[config.mk]
export PLATFORM = asap7
export DESIGN_NAME = cam_power_seq
export DESIGN_NICKNAME = d
export VERILOG_FILES = /design/src/rtl/cam_seq_pkg.sv /design/src/rtl/cam_seq_timer.sv /design/src/rtl/cam_power_seq.sv
export SDC_FILE = /design/constraint.sdc
export NUM_CORES = 1
export LEC_CHECK = 0
export BUFFER_PORTS_ARGS = -buffer_cell BUFx2_ASAP7_75t_R
export CAP_MARGIN = 20
export CELL_PAD_IN_SITES_DETAIL_PLACEMENT = 1
export CELL_PAD_IN_SITES_GLOBAL_PLACEMENT = 1
export CORE_UTILIZATION = 35
export CORNER = TC
export CTS_CLUSTER_DIAMETER = 8
export CTS_CLUSTER_SIZE = 20
export DETAILED_ROUTE_END_ITERATION = 8
export GPL_ROUTABILITY_DRIVEN = 0
export PLACE_DENSITY = 0.72
export SYNTH_ARGS = -nofsm -noshare
export SYNTH_HDL_FRONTEND = slang
export SYNTH_SLANG_ARGS = --single-unit
export TNS_END_PERCENT = 30
[constraint.sdc]
# times in ps, capacitances in fF
create_clock -name sys_clk -period 440 [get_ports sys_clk]
set_clock_uncertainty 5 [all_clocks]
set_input_delay 44 -clock sys_clk [delete_from_list [all_inputs] [get_ports sys_clk]]
set_output_delay 44 -clock sys_clk [all_outputs]
set_load 2 [all_outputs]
[src/rtl/cam_seq_pkg.sv]
// Shared definitions for the camera power/reset sequencer: state encodings
// and the elaboration-time helpers that turn microsecond delays into cycles.
package cam_seq_pkg;

  typedef enum logic [2:0] {
    ST_OFF      = 3'd0,
    ST_PWR_WAIT = 3'd1,
    ST_RST_DLY  = 3'd2,
    ST_INIT     = 3'd3,
    ST_ON       = 3'd4,
    ST_SHUT     = 3'd5,
    ST_STBY     = 3'd6,
    ST_WAKE     = 3'd7
  } cam_state_t;

  // Whole cycles per microsecond times the delay; the clock is a whole number of MHz.
  function automatic int us_to_cyc(input int freq_hz, input int t_us);
    return (freq_hz / 1_000_000) * t_us;
  endfunction

  // Counter width able to hold the largest reload value, with one bit of headroom.
  function automatic int cnt_width(input int max_cyc);
    return $clog2(max_cyc) + 1;
  endfunction

  function automatic int max2(input int a, input int b);
    return (a > b) ? a : b;
  endfunction

endpackage

[src/rtl/cam_seq_timer.sv]
// Phase timer for the sequencer: loadable down-counter that holds at zero
// and flags expiry while it reads zero.
module cam_seq_timer
  import cam_seq_pkg::*;
#(
  parameter int CNT_W = 8
) (
  input  logic             sys_clk,
  input  logic             sys_rst,
  input  logic             load,
  input  logic [CNT_W-1:0] load_value,
  input  logic             dec,
  output logic             expired
);

  logic [CNT_W-1:0] cnt;

  // Load takes priority; otherwise count down and stop at zero.
  always_ff @(posedge sys_clk or posedge sys_rst) begin
    if (sys_rst) begin
      cnt <= '0;
    end else if (load) begin
      cnt <= load_value;
    end else if (dec && (cnt != '0)) begin
      cnt <= cnt - CNT_W'(1);
    end
  end

  assign expired = (cnt == '0);

endmodule

[src/rtl/cam_power_seq.sv]
// Camera power/reset sequencer. Walks PWDN and RESETB through a timed
// power-up, an ordered power-down (also used to abort a power-up), and,
// when CAM_PWR_SEQ_STANDBY_EN is defined, a standby/wake path driven by
// the level input stby_req. Without the macro stby_req does not exist.
module cam_power_seq
  import cam_seq_pkg::*;
#(
  parameter int CLK_FREQ_HZ   = 100_000_000,
  parameter int T_PWR_US      = 6000,
  parameter int T_PWDN_RST_US = 2000,
  parameter int T_RST_INIT_US = 20000,
  parameter int T_OFF_US      = 1000,
  parameter int T_WAKE_US     = 1000
) (
  input  logic       sys_clk,
  input  logic       sys_rst,
`ifdef CAM_PWR_SEQ_STANDBY_EN
  input  logic       stby_req,
`endif
  input  logic       seq_start,
  input  logic       seq_stop,
  output logic       cam_rstb,
  output logic       cam_pwdn,
  output logic       seq_done,
  output logic       seq_busy,
  output logic [2:0] seq_state
);

  localparam int T_PWR_CYC      = us_to_cyc(CLK_FREQ_HZ, T_PWR_US);
  localparam int T_PWDN_RST_CYC = us_to_cyc(CLK_FREQ_HZ, T_PWDN_RST_US);
  localparam int T_RST_INIT_CYC = us_to_cyc(CLK_FREQ_HZ, T_RST_INIT_US);
  localparam int T_OFF_CYC      = us_to_cyc(CLK_FREQ_HZ, T_OFF_US);
  localparam int T_WAKE_CYC     = us_to_cyc(CLK_FREQ_HZ, T_WAKE_US);
  localparam int MAX_CYC = max2(max2(max2(T_PWR_CYC, T_PWDN_RST_CYC),
                                     max2(T_RST_INIT_CYC, T_OFF_CYC)), T_WAKE_CYC);
  localparam int CNT_W = cnt_width(MAX_CYC);

  localparam logic [CNT_W-1:0] LD_PWR      = CNT_W'(T_PWR_CYC - 1);
  localparam logic [CNT_W-1:0] LD_PWDN_RST = CNT_W'(T_PWDN_RST_CYC - 1);
  localparam logic [CNT_W-1:0] LD_RST_INIT = CNT_W'(T_RST_INIT_CYC - 1);
  localparam logic [CNT_W-1:0] LD_OFF      = CNT_W'(T_OFF_CYC - 1);
`ifdef CAM_PWR_SEQ_STANDBY_EN
  localparam logic [CNT_W-1:0] LD_WAKE     = CNT_W'(T_WAKE_CYC - 1);
`endif

  // A zero-length phase or a fractional-MHz clock cannot be timed correctly.
  if ((CLK_FREQ_HZ % 1_000_000) != 0 || CLK_FREQ_HZ < 1_000_000) begin : g_bad_freq
    $error("cam_power_seq: CLK_FREQ_HZ must be a non-zero multiple of 1 MHz");
  end
  if (T_PWR_CYC < 1 || T_PWDN_RST_CYC < 1 || T_RST_INIT_CYC < 1 ||
      T_OFF_CYC < 1 || T_WAKE_CYC < 1) begin : g_bad_delay
    $error("cam_power_seq: every phase delay must be at least one cycle");
  end

  cam_state_t       state, state_nxt;
  logic             rstb_nxt, pwdn_nxt, done_nxt, busy_nxt;
  logic             go_shut;
  logic             tmr_load;
  logic [CNT_W-1:0] tmr_val;
  logic             tmr_expired;

  cam_seq_timer #(.CNT_W(CNT_W)) u_timer (
    .sys_clk    (sys_clk),
    .sys_rst    (sys_rst),
    .load       (tmr_load),
    .load_value (tmr_val),
    .dec        (1'b1),
    .expired    (tmr_expired)
  );

  // Next state, next pin levels and timer reload; stop beats start and expiry.
  always_comb begin
    state_nxt = state;
    rstb_nxt  = cam_rstb;
    pwdn_nxt  = cam_pwdn;
    done_nxt  = seq_done;
    go_shut   = 1'b0;
    tmr_load  = 1'b0;
    tmr_val   = '0;
    case (state)
      ST_OFF: begin
        if (seq_start && !seq_stop) begin
          state_nxt = ST_PWR_WAIT;
          tmr_load  = 1'b1;
          tmr_val   = LD_PWR;
        end
      end
      ST_PWR_WAIT: begin
        if (seq_stop) begin
          go_shut = 1'b1;
        end else if (tmr_expired) begin
          pwdn_nxt  = 1'b0;
          state_nxt = ST_RST_DLY;
          tmr_load  = 1'b1;
          tmr_val   = LD_PWDN_RST;
        end
      end
      ST_RST_DLY: begin
        if (seq_stop) begin
          go_shut = 1'b1;
        end else if (tmr_expired) begin
          rstb_nxt  = 1'b1;
          state_nxt = ST_INIT;
          tmr_load  = 1'b1;
          tmr_val   = LD_RST_INIT;
        end
      end
      ST_INIT: begin
        if (seq_stop) begin
          go_shut = 1'b1;
        end else if (tmr_expired) begin
          done_nxt  = 1'b1;
          state_nxt = ST_ON;
        end
      end
      ST_ON: begin
        if (seq_stop) begin
          go_shut = 1'b1;
`ifdef CAM_PWR_SEQ_STANDBY_EN
        end else if (stby_req) begin
          pwdn_nxt  = 1'b1;
          done_nxt  = 1'b0;
          state_nxt = ST_STBY;
`endif
        end
      end
      ST_SHUT: begin
        if (tmr_expired) begin
          pwdn_nxt  = 1'b1;
          state_nxt = ST_OFF;
        end
      end
`ifdef CAM_PWR_SEQ_STANDBY_EN
      ST_STBY: begin
        if (seq_stop) begin
          go_shut = 1'b1;
        end else if (!stby_req) begin
          pwdn_nxt  = 1'b0;
          state_nxt = ST_WAKE;
          tmr_load  = 1'b1;
          tmr_val   = LD_WAKE;
        end
      end
      ST_WAKE: begin
        if (seq_stop) begin
          go_shut = 1'b1;
        end else if (tmr_expired) begin
          done_nxt  = 1'b1;
          state_nxt = ST_ON;
        end
      end
`endif
      default: begin
        state_nxt = ST_OFF;
      end
    endcase
    // Shutdown always drops RESETB first; PWDN follows when SHUT expires.
    if (go_shut) begin
      rstb_nxt  = 1'b0;
      done_nxt  = 1'b0;
      state_nxt = ST_SHUT;
      tmr_load  = 1'b1;
      tmr_val   = LD_OFF;
    end
    busy_nxt = (state_nxt == ST_PWR_WAIT) || (state_nxt == ST_RST_DLY) ||
               (state_nxt == ST_INIT) || (state_nxt == ST_SHUT) ||
               (state_nxt == ST_WAKE);
  end

  // State and pin registers; reset parks the sensor powered down and in reset.
  always_ff @(posedge sys_clk or posedge sys_rst) begin
    if (sys_rst) begin
      state    <= ST_OFF;
      cam_rstb <= 1'b0;
      cam_pwdn <= 1'b1;
      seq_done <= 1'b0;
      seq_busy <= 1'b0;
    end else begin
      state    <= state_nxt;
      cam_rstb <= rstb_nxt;
      cam_pwdn <= pwdn_nxt;
      seq_done <= done_nxt;
      seq_busy <= busy_nxt;
    end
  end

  assign seq_state = state;

endmodule
* Word level (Yosys, flattened, before mapping)
Index checks and enable logic that the tools add are counted.
** Cells by class
- Add/sub/neg operators :: 1
- Eq/ne operators :: 14
- Multiplexer cells :: 35
- Reductions and logical operators :: 19
** Operators with widths (number)
- 22-bit two-way mux :: 3
- 21-bit one-hot mux with 3 select lines :: 1
- 21-bit two-way mux :: 2
- 18-bit two-way mux :: 2
- 3-bit two-way mux :: 9
- 22-bit zero test :: 1
- 22-bit nonzero test :: 1
- 22-bit by 1-bit subtractor with 22-bit output (second input constant) :: 1
- 20-bit two-way mux :: 1
- 3-bit one-hot mux with 6 select lines :: 1
- 1-bit two-way mux :: 14
- 3-bit by 2-bit == test with 1-bit output (second input constant) :: 4
- 3-bit == test (second input constant) :: 4
- 2-bit nonzero test :: 5
- 3-bit by 1-bit == test with 1-bit output (second input constant) :: 2
- 2-bit inequality test (second input constant) :: 3
- 3-bit AND reduction :: 2
- 1-bit logical OR :: 4
- 1-bit one-hot mux with 2 select lines :: 2
- 4-bit AND reduction :: 1
- 4-bit OR reduction :: 1
- 3-bit zero test :: 1
- 2-bit by 1-bit inequality test with 1-bit output (second input constant) :: 1
- 2-bit OR reduction :: 1
- other kinds (2) :: 2
** Word-level totals
- Bits in registers :: 29
- Output and inout port bits :: 7
- Word-level logic and storage cells :: 75

* Depth between registers and ports, before layout
Gate-level depths: netlist (run 1).
- Depth in word-level cells :: 10
- Depth in mapped cells :: 7

* Hierarchy
Synthesis (run 1) repeated with hierarchy kept, for this count alone.
** Unflattened totals
- Cell total of the unflattened synthesis :: 250
- Area, all modules :: 33.388 um2
** By module, submodules not included
- cam_seq_timer :: times used 1, cells an instance 165, area each 23.255 um2, seq. area each 8.340 um2
- cam_power_seq :: times used 1, cells an instance 85, area each 10.133 um2, seq. area each 2.654 um2

* Worst setup path after synthesis (run 1)
Ideal clock, no wire load.
- Path type :: register -> register
- From :: register u_timer.cnt[3]
- To :: register u_timer.cnt[1]
- Arrival time :: 267.7 ps
- Required time :: 413.6 ps
- Setup slack :: 146.0 ps
- Stages on the path, launching flop included :: 7
- Path through :: DFFASRHQNx1 > AND5x2 > AND5x2 > BUFx6f > AO21x1 > XNOR2x2 > NAND2x1
** Between the ends
- Cells in the longest elaborated chain, start to end :: 6
- Elaborated cells between the ends (all ways) :: 14
** RTL lines
- from (decl) :: RTL line cam_seq_timer.sv:16 : logic [CNT_W-1:0] cnt;
- from (signal assigned) :: RTL line cam_seq_timer.sv:23 : cnt <= load_value;
- from (signal assigned) :: RTL line cam_seq_timer.sv:25 : cnt <= cnt - CNT_W'(1);
- 22-bit zero test :: RTL line cam_seq_timer.sv:29 : assign expired = (cnt == '0);
- 21-bit two-way mux, or another cell as far along :: RTL line cam_power_seq.sv:101 : end else if (tmr_expired) begin
- 21-bit two-way mux, or another cell as far along :: RTL line cam_power_seq.sv:99 : if (seq_stop) begin
- 21-bit one-hot mux with 3 select lines / 1-bit one-hot mux with 2 select lines (equally long branches) :: RTL line cam_power_seq.sv:80 : case (state)
- 22-bit two-way mux / 1-bit two-way mux (equally long branches) :: RTL line cam_power_seq.sv:158 : if (go_shut) begin
- 22-bit two-way mux / 2-bit nonzero test (equally long branches)
Several ways; a longest one is shown, not always the timed one.
A chain may end at the register's enable or synchronous reset.

* Worst setup path after layout (run 1)
- From :: register u_timer.cnt[17]
- To :: register u_timer.cnt[4]
Same word-level chain as after synthesis.

==> results.cfg, run 1 <==
[drt]
routed-wl-m3_um = 281
first_pass_iters = 3
routed_wirelength_um = 564
num_vias = 1952
m4WireLength_um = 48
m2_length_um = 225
first_iter_violations = 56
drtAntennaViolNets = 0
wl_per_cell_um = 1.91
drc = 0
via_per_inst = 6.62

[cts]
cts_resized = 0
cts_root_buf = BUFx2
numCtsBuffers = 5
cts_setup_buffers = 0
path_clk_slew_ps = 29
clock_latency_ps = 51
cts.sinks = 29
cts_tree = built
htreeDepth = 2
cts_buffer_depth = 2
ctsHoldBuffers = 0

[setup_path]
path_class = reg2reg
cp-start-kind = flop
worstPathRequired_ps = 466
critPathCaptureType = flop
critPathArrivalTime_ps = 364
cp_max_fo = 12

[global_route]
m2_usage = 0.138
gr-total-overflow = 0
top_usage_layer = M2
grt_pass1_vias = 1859
use_m3 = 0.123
grt_pass1_wl_um = 938
grt_usage = 0.0609
grt_max_degree = 16
gr-usage-m4 = 0.0225

[synth]
synth_common_cells = 29 x DFFASRHQNx1, 22 x INVx1, 14 x AO21x1
yosys-top-cells-area = DFFASRHQNx1 39%, AO21x1 4.4%, AND3x1 4.0%
ys_dominant_reg_cell = DFFASRHQNx1
yosysTopAreaCell = DFFASRHQNx1
synth.top_cell.area_share = 0.390
synth-seq-cells = 29
syn_avg_cell_area_sq_um = 0.147
syn-cell-area_sq_um = 28.2
syn_inst = 192
ys_async_sr_fraction = 1.00
synth_cell_types = 42
synth_seq_area_share = 0.390
ys_warn_count = 1
synth_most_common_cell = DFFASRHQNx1

[die]
die_area_sq_um = 120
fp.coreArea_sq_um = 77.0
dieWidth_um = 11.0
start_util = 0.366
num_rows = 32
boundaryPins = 11
die_y_um = 11.0

[final_layout]
drive_gt1_frac = 0.260
layout.cells.non_filler = 295
finalNetCount = 234
n_antenna_cell = 0
syn2layout_area_growth_pct = 13.9

[status]
outcome = complete, no violations

[timing]
final.setup.tns_ps = 0
slew_headroom = 0.584
period_share = 0.767
worst_pin_slew_ps = 133
slew_viol_final = 0
finalSetupViolCount = 0
rsz0062_at_grt = false
min_period_ps = 338
timing.fmax_ghz = 2.96
finalWorstSetupSlack_ps = 102
hold_viol = 0

[place]
hpwl_um = 435
dp_slack_ps = 105
placedCellCount = 287
port_buffers = 10

[pwr]
p_per_area_mw_per_mm2 = 3790
vdd_drop_max_v = 0.000877
leakage_uw = 0.0265

[worst_hold_path]
hp-class = in2async

[job]
maxCapViolations = 0
[per-layer routing]
metal | up-vias | share of wire
M7 | - | 0
M4 | 9 | 0.085
M3 | 102 | 0.50
M1 | 724 | -
M5 | 0 | 0.014
M2 | 1117 | 0.40
M6 | 0 | 0
[metrics by stage]
step                      hold WS [ps]  power (uW)  utilization  cell area, sq um
after floorplan                   49.8        58.9            -              29.4
after global placement            51.9        59.8        0.405              31.1
after detailed placement          51.8        59.9        0.405              31.1
after CTS                         14.2         123        0.416              32.1
after global routing              14.0         126        0.416              32.1
final                             14.2         122        0.416              32.1
[worst max-delay path: stages, from the launching register on]
cell and delay (ps):
DFFASRHQNx1 86, AND5x1 85, AND4x2 49, AND3x4 33, NOR2x2 29, NAND2x1 24
[cell type report]
class / count / area, sq um
tie cells: 29 / 1.27
clock buffers: 8 / 0.919
repair buffers: 11 / 0.816
flip-flops and latches: 29 / 11.0
inverters: 24 / 1.14
well taps: 64 / 1.87
fillers: 491 / 44.9
multi-input cells: 130 / 15.1
[final timing paths]
path                                 start              end  slack (ps)  cells after the start
max                        u_timer.cnt[17]   u_timer.cnt[4]         102                      5
min                                sys_rst  u_timer.cnt[12]          14                      2
max reg2reg                u_timer.cnt[17]   u_timer.cnt[4]         102                      5
min reg2reg                       cam_pwdn         cam_pwdn          50                      1
max in group asynchronous          sys_rst  u_timer.cnt[17]         329                      3
min in group sys_clk              seq_stop     seq_state[2]          22                      3
[cells in the final DEF, fill, tap and decap left out, types with 2 or more instances in the layout]
cell,count
AND3x4,2
AND4x1,9
AO21x2,3
DFFASRHQNx1,29
XNOR2x2,5
BUFx2,15
OA211x2,3
NAND2x1,13
AOI211x1,3
OR3x1,9
AND4x2,3
AO21x1,14
AND5x2,2
AND2x2,4
AND5x1,4
OAI21x1,7
AOI21x1,5
TIEHIx1,29
BUFx8,2
AND3x1,13
XOR2x2,5
OA21x2,5
OR2x2,3
INVx1,22
NAND3x1,5
NOR3x1,2
[report_power, final]
| group | internal (uW) | total [uW] | switching, uW |
|---|---|---|---|
| sequential | 52.9 | 52.9 | 0 |
| clock | 36.1 | 63.6 | 27.5 |
| combinational | 0.728 | 5.20 | 4.45 |
[sequential cells by signal, indices dropped and copies added, names as in the netlist]
register and count:
seq_busy 1, cam_rstb 1, u_timer.cnt 22, seq_done 1, seq_state 3, cam_pwdn 1
[cell families after synthesis]
kind of cell | share of synthesized area
xor gates and xnor gates | 0.0632
AOI/OAI and AO/OA | 0.189
buffers and inverters | 0.0730
and+or+nand+nor | 0.283
DFF | 0.390
other | 0.00155
Note: power is estimated with default switching activity, not from simulation.
==> run 2: changes to the inputs <==
Clock period 440 ps to 332 ps, I/O delays scaled along.
==> run 2 against run 1 <==
  * Global-route usage decreased by 0.11 points
  * Sequential share of layout area is 1.5 points lower
  * Setup slack worse by 93 ps
  * Count of clock-buffer cells in the layout down 1
  * Critical path depth unchanged
  * Sequential cell count unchanged
  * Clock power increased by 5.5%
  * Routed wire length rose by 3.7%
  * Critical path type unchanged
  * Critical endpoint is now seq_state[1]
  * Highest routed layer unchanged
==> results.cfg, run 2 (synthesis gave the netlist of run 1 again) <==
[status]
outcome = complete, no violations

[timing]
finalSetupViolCount = 0
slew_viol_final = 0
period_share = 0.973
worst_pin_slew_ps = 169
min_period_ps = 323
whs_ps = 11.3
rsz0062_at_grt = false
final.setup.tns_ps = 0
slew_headroom = 0.471
timing.fmax_ghz = 3.10
hold_viol = 0

[setup_path]
cp-start-kind = flop
path_class = reg2reg
rr_worst_depth = 5
worstPathRequired_ps = 362
cp_max_fo = 15
rrSetupSlack_ps = 9
r2r-start = u_timer.cnt[10]
worstSetupStartpoint = u_timer.cnt[10]
critPathCaptureType = flop
critPathArrivalTime_ps = 353

[drt]
m2_length_um = 240
m4WireLength_um = 38
routed_wirelength_um = 585
wl_per_cell_um = 1.86
routed-wl-m3_um = 301
first_pass_iters = 2
first_iter_violations = 36
drtAntennaViolNets = 0
num_vias = 2048
via_per_inst = 6.52
drc = 0

[global_route]
grt_pass1_wl_um = 927
grt_pass1_vias = 1852
grt_max_degree = 19
gr-total-overflow = 0
grt_usage = 0.0598

[place]
port_buffers = 10
hpwl_um = 441

[pwr]
power.internal_uw = 100
leakage_uw = 0.0299
swShare = 0.302
seq_power_share = 0.486
vdd_drop_max_v = 0.00114
p_sw_uw = 43.6
pwr-share-comb = 0.048
p_per_area_mw_per_mm2 = 4300
power_frac_clock = 0.466

[final_layout]
regMostFlops = u_timer.cnt
drive_gt1_frac = 0.316
syn2layout_area_growth_pct = 19.0
largest_reg_flops = 22
n_antenna_cell = 0
final_cell_mix = 29 x DFFASRHQNx1, 29 x TIEHIx1, 22 x INVx1
finalNetCount = 253

[die]
die_y_um = 11.0
die_area_sq_um = 120
start_util = 0.366
num_rows = 32
dieWidth_um = 11.0
fp.coreArea_sq_um = 77.0
boundaryPins = 11

[cts]
numCtsBuffers = 5
clock_latency_ps = 51
cts_tree = built
path_clk_slew_ps = 28
htreeDepth = 2
cts.sinks = 29
ctsHoldBuffers = 0
cts_root_buf = BUFx2
cts_resized = 0
cts_setup_buffers = 0
cts_buffer_depth = 2

[worst_hold_path]
hp-class = in2async

[job]
maxCapViolations = 0
-- run 2: cell count changes in the layout (fill, tap and decap cells not counted) --
cell,delta
INVx3,+1
BUFx2,+1
BUFx8,-1
BUFx10,-1
BUFx3,+19
-- run 2: power by group through the flow --
stage / combinational (uW) / sequential, uW / clock (uW)
after detailed placement: 6.88 / 72.5 / 0
final: 6.96 / 70.0 / 67.1
after global routing: 7.54 / 70.0 / 71.4
after global placement: 6.96 / 72.5 / 0
after CTS: 6.89 / 70.0 / 68.0
after floorplan: 5.51 / 72.5 / 0
-- run 2: final cells by class --
type / instances / area, sq um
fill: 526 / 43.5
multi-input combinational: 130 / 15.1
sequential: 29 / 11.0
timing repair buffer: 30 / 2.48
tap: 64 / 1.87
tie: 29 / 1.27
inverter: 24 / 1.14
clock buffer: 7 / 0.612
clock inverter: 1 / 0.0729
-- run 2: critical path: stages (launching register included) --
cell	delay, ps
DFFASRHQNx1	75
AND5x1	53
AND5x2	70
AND3x1	47
XNOR2x1	27
AND3x1	25
-- run 2: per-layer routing --
metal / up-vias / GRT usage / part of all wire
M1: 763 / - / -
M4: 9 / 0.0185 / 0.065
M7: - / 0 / 0
M3: 79 / 0.120 / 0.51
M6: 0 / 0 / 0
M5: 0 / 0.00926 / 0.0068
M2: 1197 / 0.142 / 0.41
-- run 2: per-stage QoR --
step | power, uW | setup slack, ps | cell area (sq um) | utilization | std cells
detailed placement | 79.4 | 15.0 | 32.8 | 0.426 | 306
global placement | 79.5 | 20.2 | 32.8 | 0.426 | 306
finish | 144 | 9.00 | 33.5 | 0.435 | 314
CTS | 145 | 12.2 | 33.5 | 0.435 | 314
floorplan | 78.0 | 38.0 | 29.4 | - | 220
global route | 149 | 2.06 | 33.5 | 0.435 | 314
-- run 2: path summary, 6_finish.rpt --
path	end
max in group asynchronous	u_timer.cnt[14]
worst max-delay path	seq_state[1]
worst max register to register	seq_state[1]
min in group sys_clk	seq_state[2]
worst min-delay path	u_timer.cnt[12]
worst min register to register	cam_pwdn
==> run 3: changes to the inputs <==
--- a/config.mk
+++ b/config.mk
@@ -16,4 +16,5 @@
 export DETAILED_ROUTE_END_ITERATION = 8
 export GPL_ROUTABILITY_DRIVEN = 0
+export GPL_TIMING_DRIVEN = 0
 export PLACE_DENSITY = 0.72
 export SYNTH_ARGS = -nofsm -noshare
==> constraint.sdc (replaced) <==
# times in ps, capacitances in fF
create_clock -name sys_clk -period 332 [get_ports sys_clk]
set_clock_uncertainty 5 [all_clocks]
set_input_delay 66.4 -clock sys_clk [delete_from_list [all_inputs] [get_ports sys_clk]]
set_output_delay 66.4 -clock sys_clk [all_outputs]
set_load 2 [all_outputs]
==> run 3 against run 2 <==
  * Final cell count fell by 4.1%
  * Critical path depth grew 1
  * Non-clock buffer count fell by 13
  * Combinational power decreased by 3.2%
  * Via count down 6.8%
  * Count of clock-buffer cells in the layout rose by 1
  * Setup slack improved by 5.4 ps
  * Worst hold slack improved by 26 ps
==> results.cfg, run 3 (synthesis gave the netlist of run 1 again) <==
[cts]
htreeDepth = 2
ctsHoldBuffers = 0
cts.sinks = 29
path_clk_slew_ps = 30
numCtsBuffers = 5
cts_buffer_depth = 2
cts_root_buf = BUFx2
clock_latency_ps = 51
cts_resized = 0
cts_tree = built
cts_setup_buffers = 0

[status]
outcome = complete, no violations

[pwr]
vdd_drop_max_v = 0.00127
power_uw = 162
p_per_area_mw_per_mm2 = 4930
leakage_uw = 0.0285

[die]
fp.coreArea_sq_um = 77.0
die_area_sq_um = 120
die_y_um = 11.0
boundaryPins = 11
dieWidth_um = 11.0
num_rows = 32
start_util = 0.366

[setup_path]
cp_cell_sequence = AND5x2 -> AND5x2 -> BUFx6f -> AO21x1 -> XNOR2x2 -> NAND2x1
worstPathRequired_ps = 360
cp-start-kind = flop
cpMostUsedCell = AND5x2
critPathArrivalTime_ps = 346
slowest_stage = DFFASRHQNx1
critPathCaptureType = flop
cp_max_fo = 10
path_class = reg2reg
cpPeakStageDelay_ps = 79

[drt]
wl_per_cell_um = 1.89
routed_wirelength_um = 568
first_iter_violations = 63
drc = 0
drtAntennaViolNets = 0
via_per_inst = 6.34
num_vias = 1909
first_pass_iters = 3

[place]
placed_cell_area_sq_um = 31.9
hpwl_um = 423
port_buffers = 9

[timing]
min_period_ps = 318
finalSetupViolCount = 0
hold_viol = 0
timing.fmax_ghz = 3.15
rsz0062_at_grt = false
slew_viol_final = 0
final.setup.tns_ps = 0
period_share = 0.957
slew_headroom = 0.182
worst_pin_slew_ps = 262

[global_route]
grt_usage = 0.0600
grt_pass1_wl_um = 928
grt_pass1_vias = 1805
gr-total-overflow = 0
grt_max_degree = 30

[final_layout]
regMostFlops = u_timer.cnt
fillers = 479
syn2layout_area_growth_pct = 16.6
drive_gt1_frac = 0.278
design_area_sq_um = 32.8
final_cell_mix = 29 x DFFASRHQNx1, 29 x TIEHIx1, 22 x INVx1
finalNetCount = 240
post-route-util = 0.426
n_antenna_cell = 0
largest_reg_flops = 22

[worst_hold_path]
hp-class = in2reg

[job]
maxCapViolations = 0
## run 3: worst paths after layout
kind                            cells after the start  slack [ps]      startpoint              end
max in group asynchronous                           2         150         sys_rst         cam_pwdn
worst max register to register                      6          14  u_timer.cnt[3]   u_timer.cnt[1]
worst min-delay path                                3          37        seq_stop     seq_state[2]
worst max-delay path                                6          14  u_timer.cnt[3]   u_timer.cnt[1]
min in group asynchronous                           2          74         sys_rst  u_timer.cnt[12]
worst min register to register                      1          50        cam_pwdn         cam_pwdn
## run 3: metal layers
metal | global-route usage | routed length (um) | share of wire
M5 | 0.0103 | 7 | 0.012
M4 | 0.0192 | 29 | 0.051
M6 | 0 | 0 | 0
M2 | 0.142 | 250 | 0.44
M3 | 0.119 | 280 | 0.49
M7 | 0 | 0 | 0
## run 3: area by class of cell
type / instances / area (sq um) / share of cell area
multi-input cells: 130 / 15.1 / 0.459
flip-flops and latches: 29 / 11.0 / 0.335
tie cells: 29 / 1.27 / 0.0386
clock buffers: 8 / 0.919 / 0.0280
inverters: 24 / 1.14 / 0.0347
well taps: 64 / 1.87 / 0.0569
repair buffers: 9 / 0.656 / 0.0200
plain buffers: 8 / 0.919 / 0.0280
## run 3: per-stage QoR
stage	instances	setup WS (ps)	hold slack [ps]
2_1_floorplan	220	38.0	49.8
3_3_place_gp	293	17.5	51.9
3_5_place_dp	293	18.3	52.4
4_1_cts	301	14.0	36.2
5_1_grt	301	5.53	35.2
6_report	301	14.4	36.9
## run 3: worst max-delay path: cells and delay by family (launching register included)
kind,cells,cell delay (ps)
AOI/OAI and AO/OA,1,27
xor gates and xnor gates,1,38
buffers and inverters,1,28
DFF,1,79
and+or+nand+nor,3,121
## run 3: report_power, final
part	total (uW)	internal (uW)	switching (uW)
logic	6.74	0.807	5.91
clock network	84.9	47.9	37.0
registers	70.1	70.1	0
total	162	119	42.9
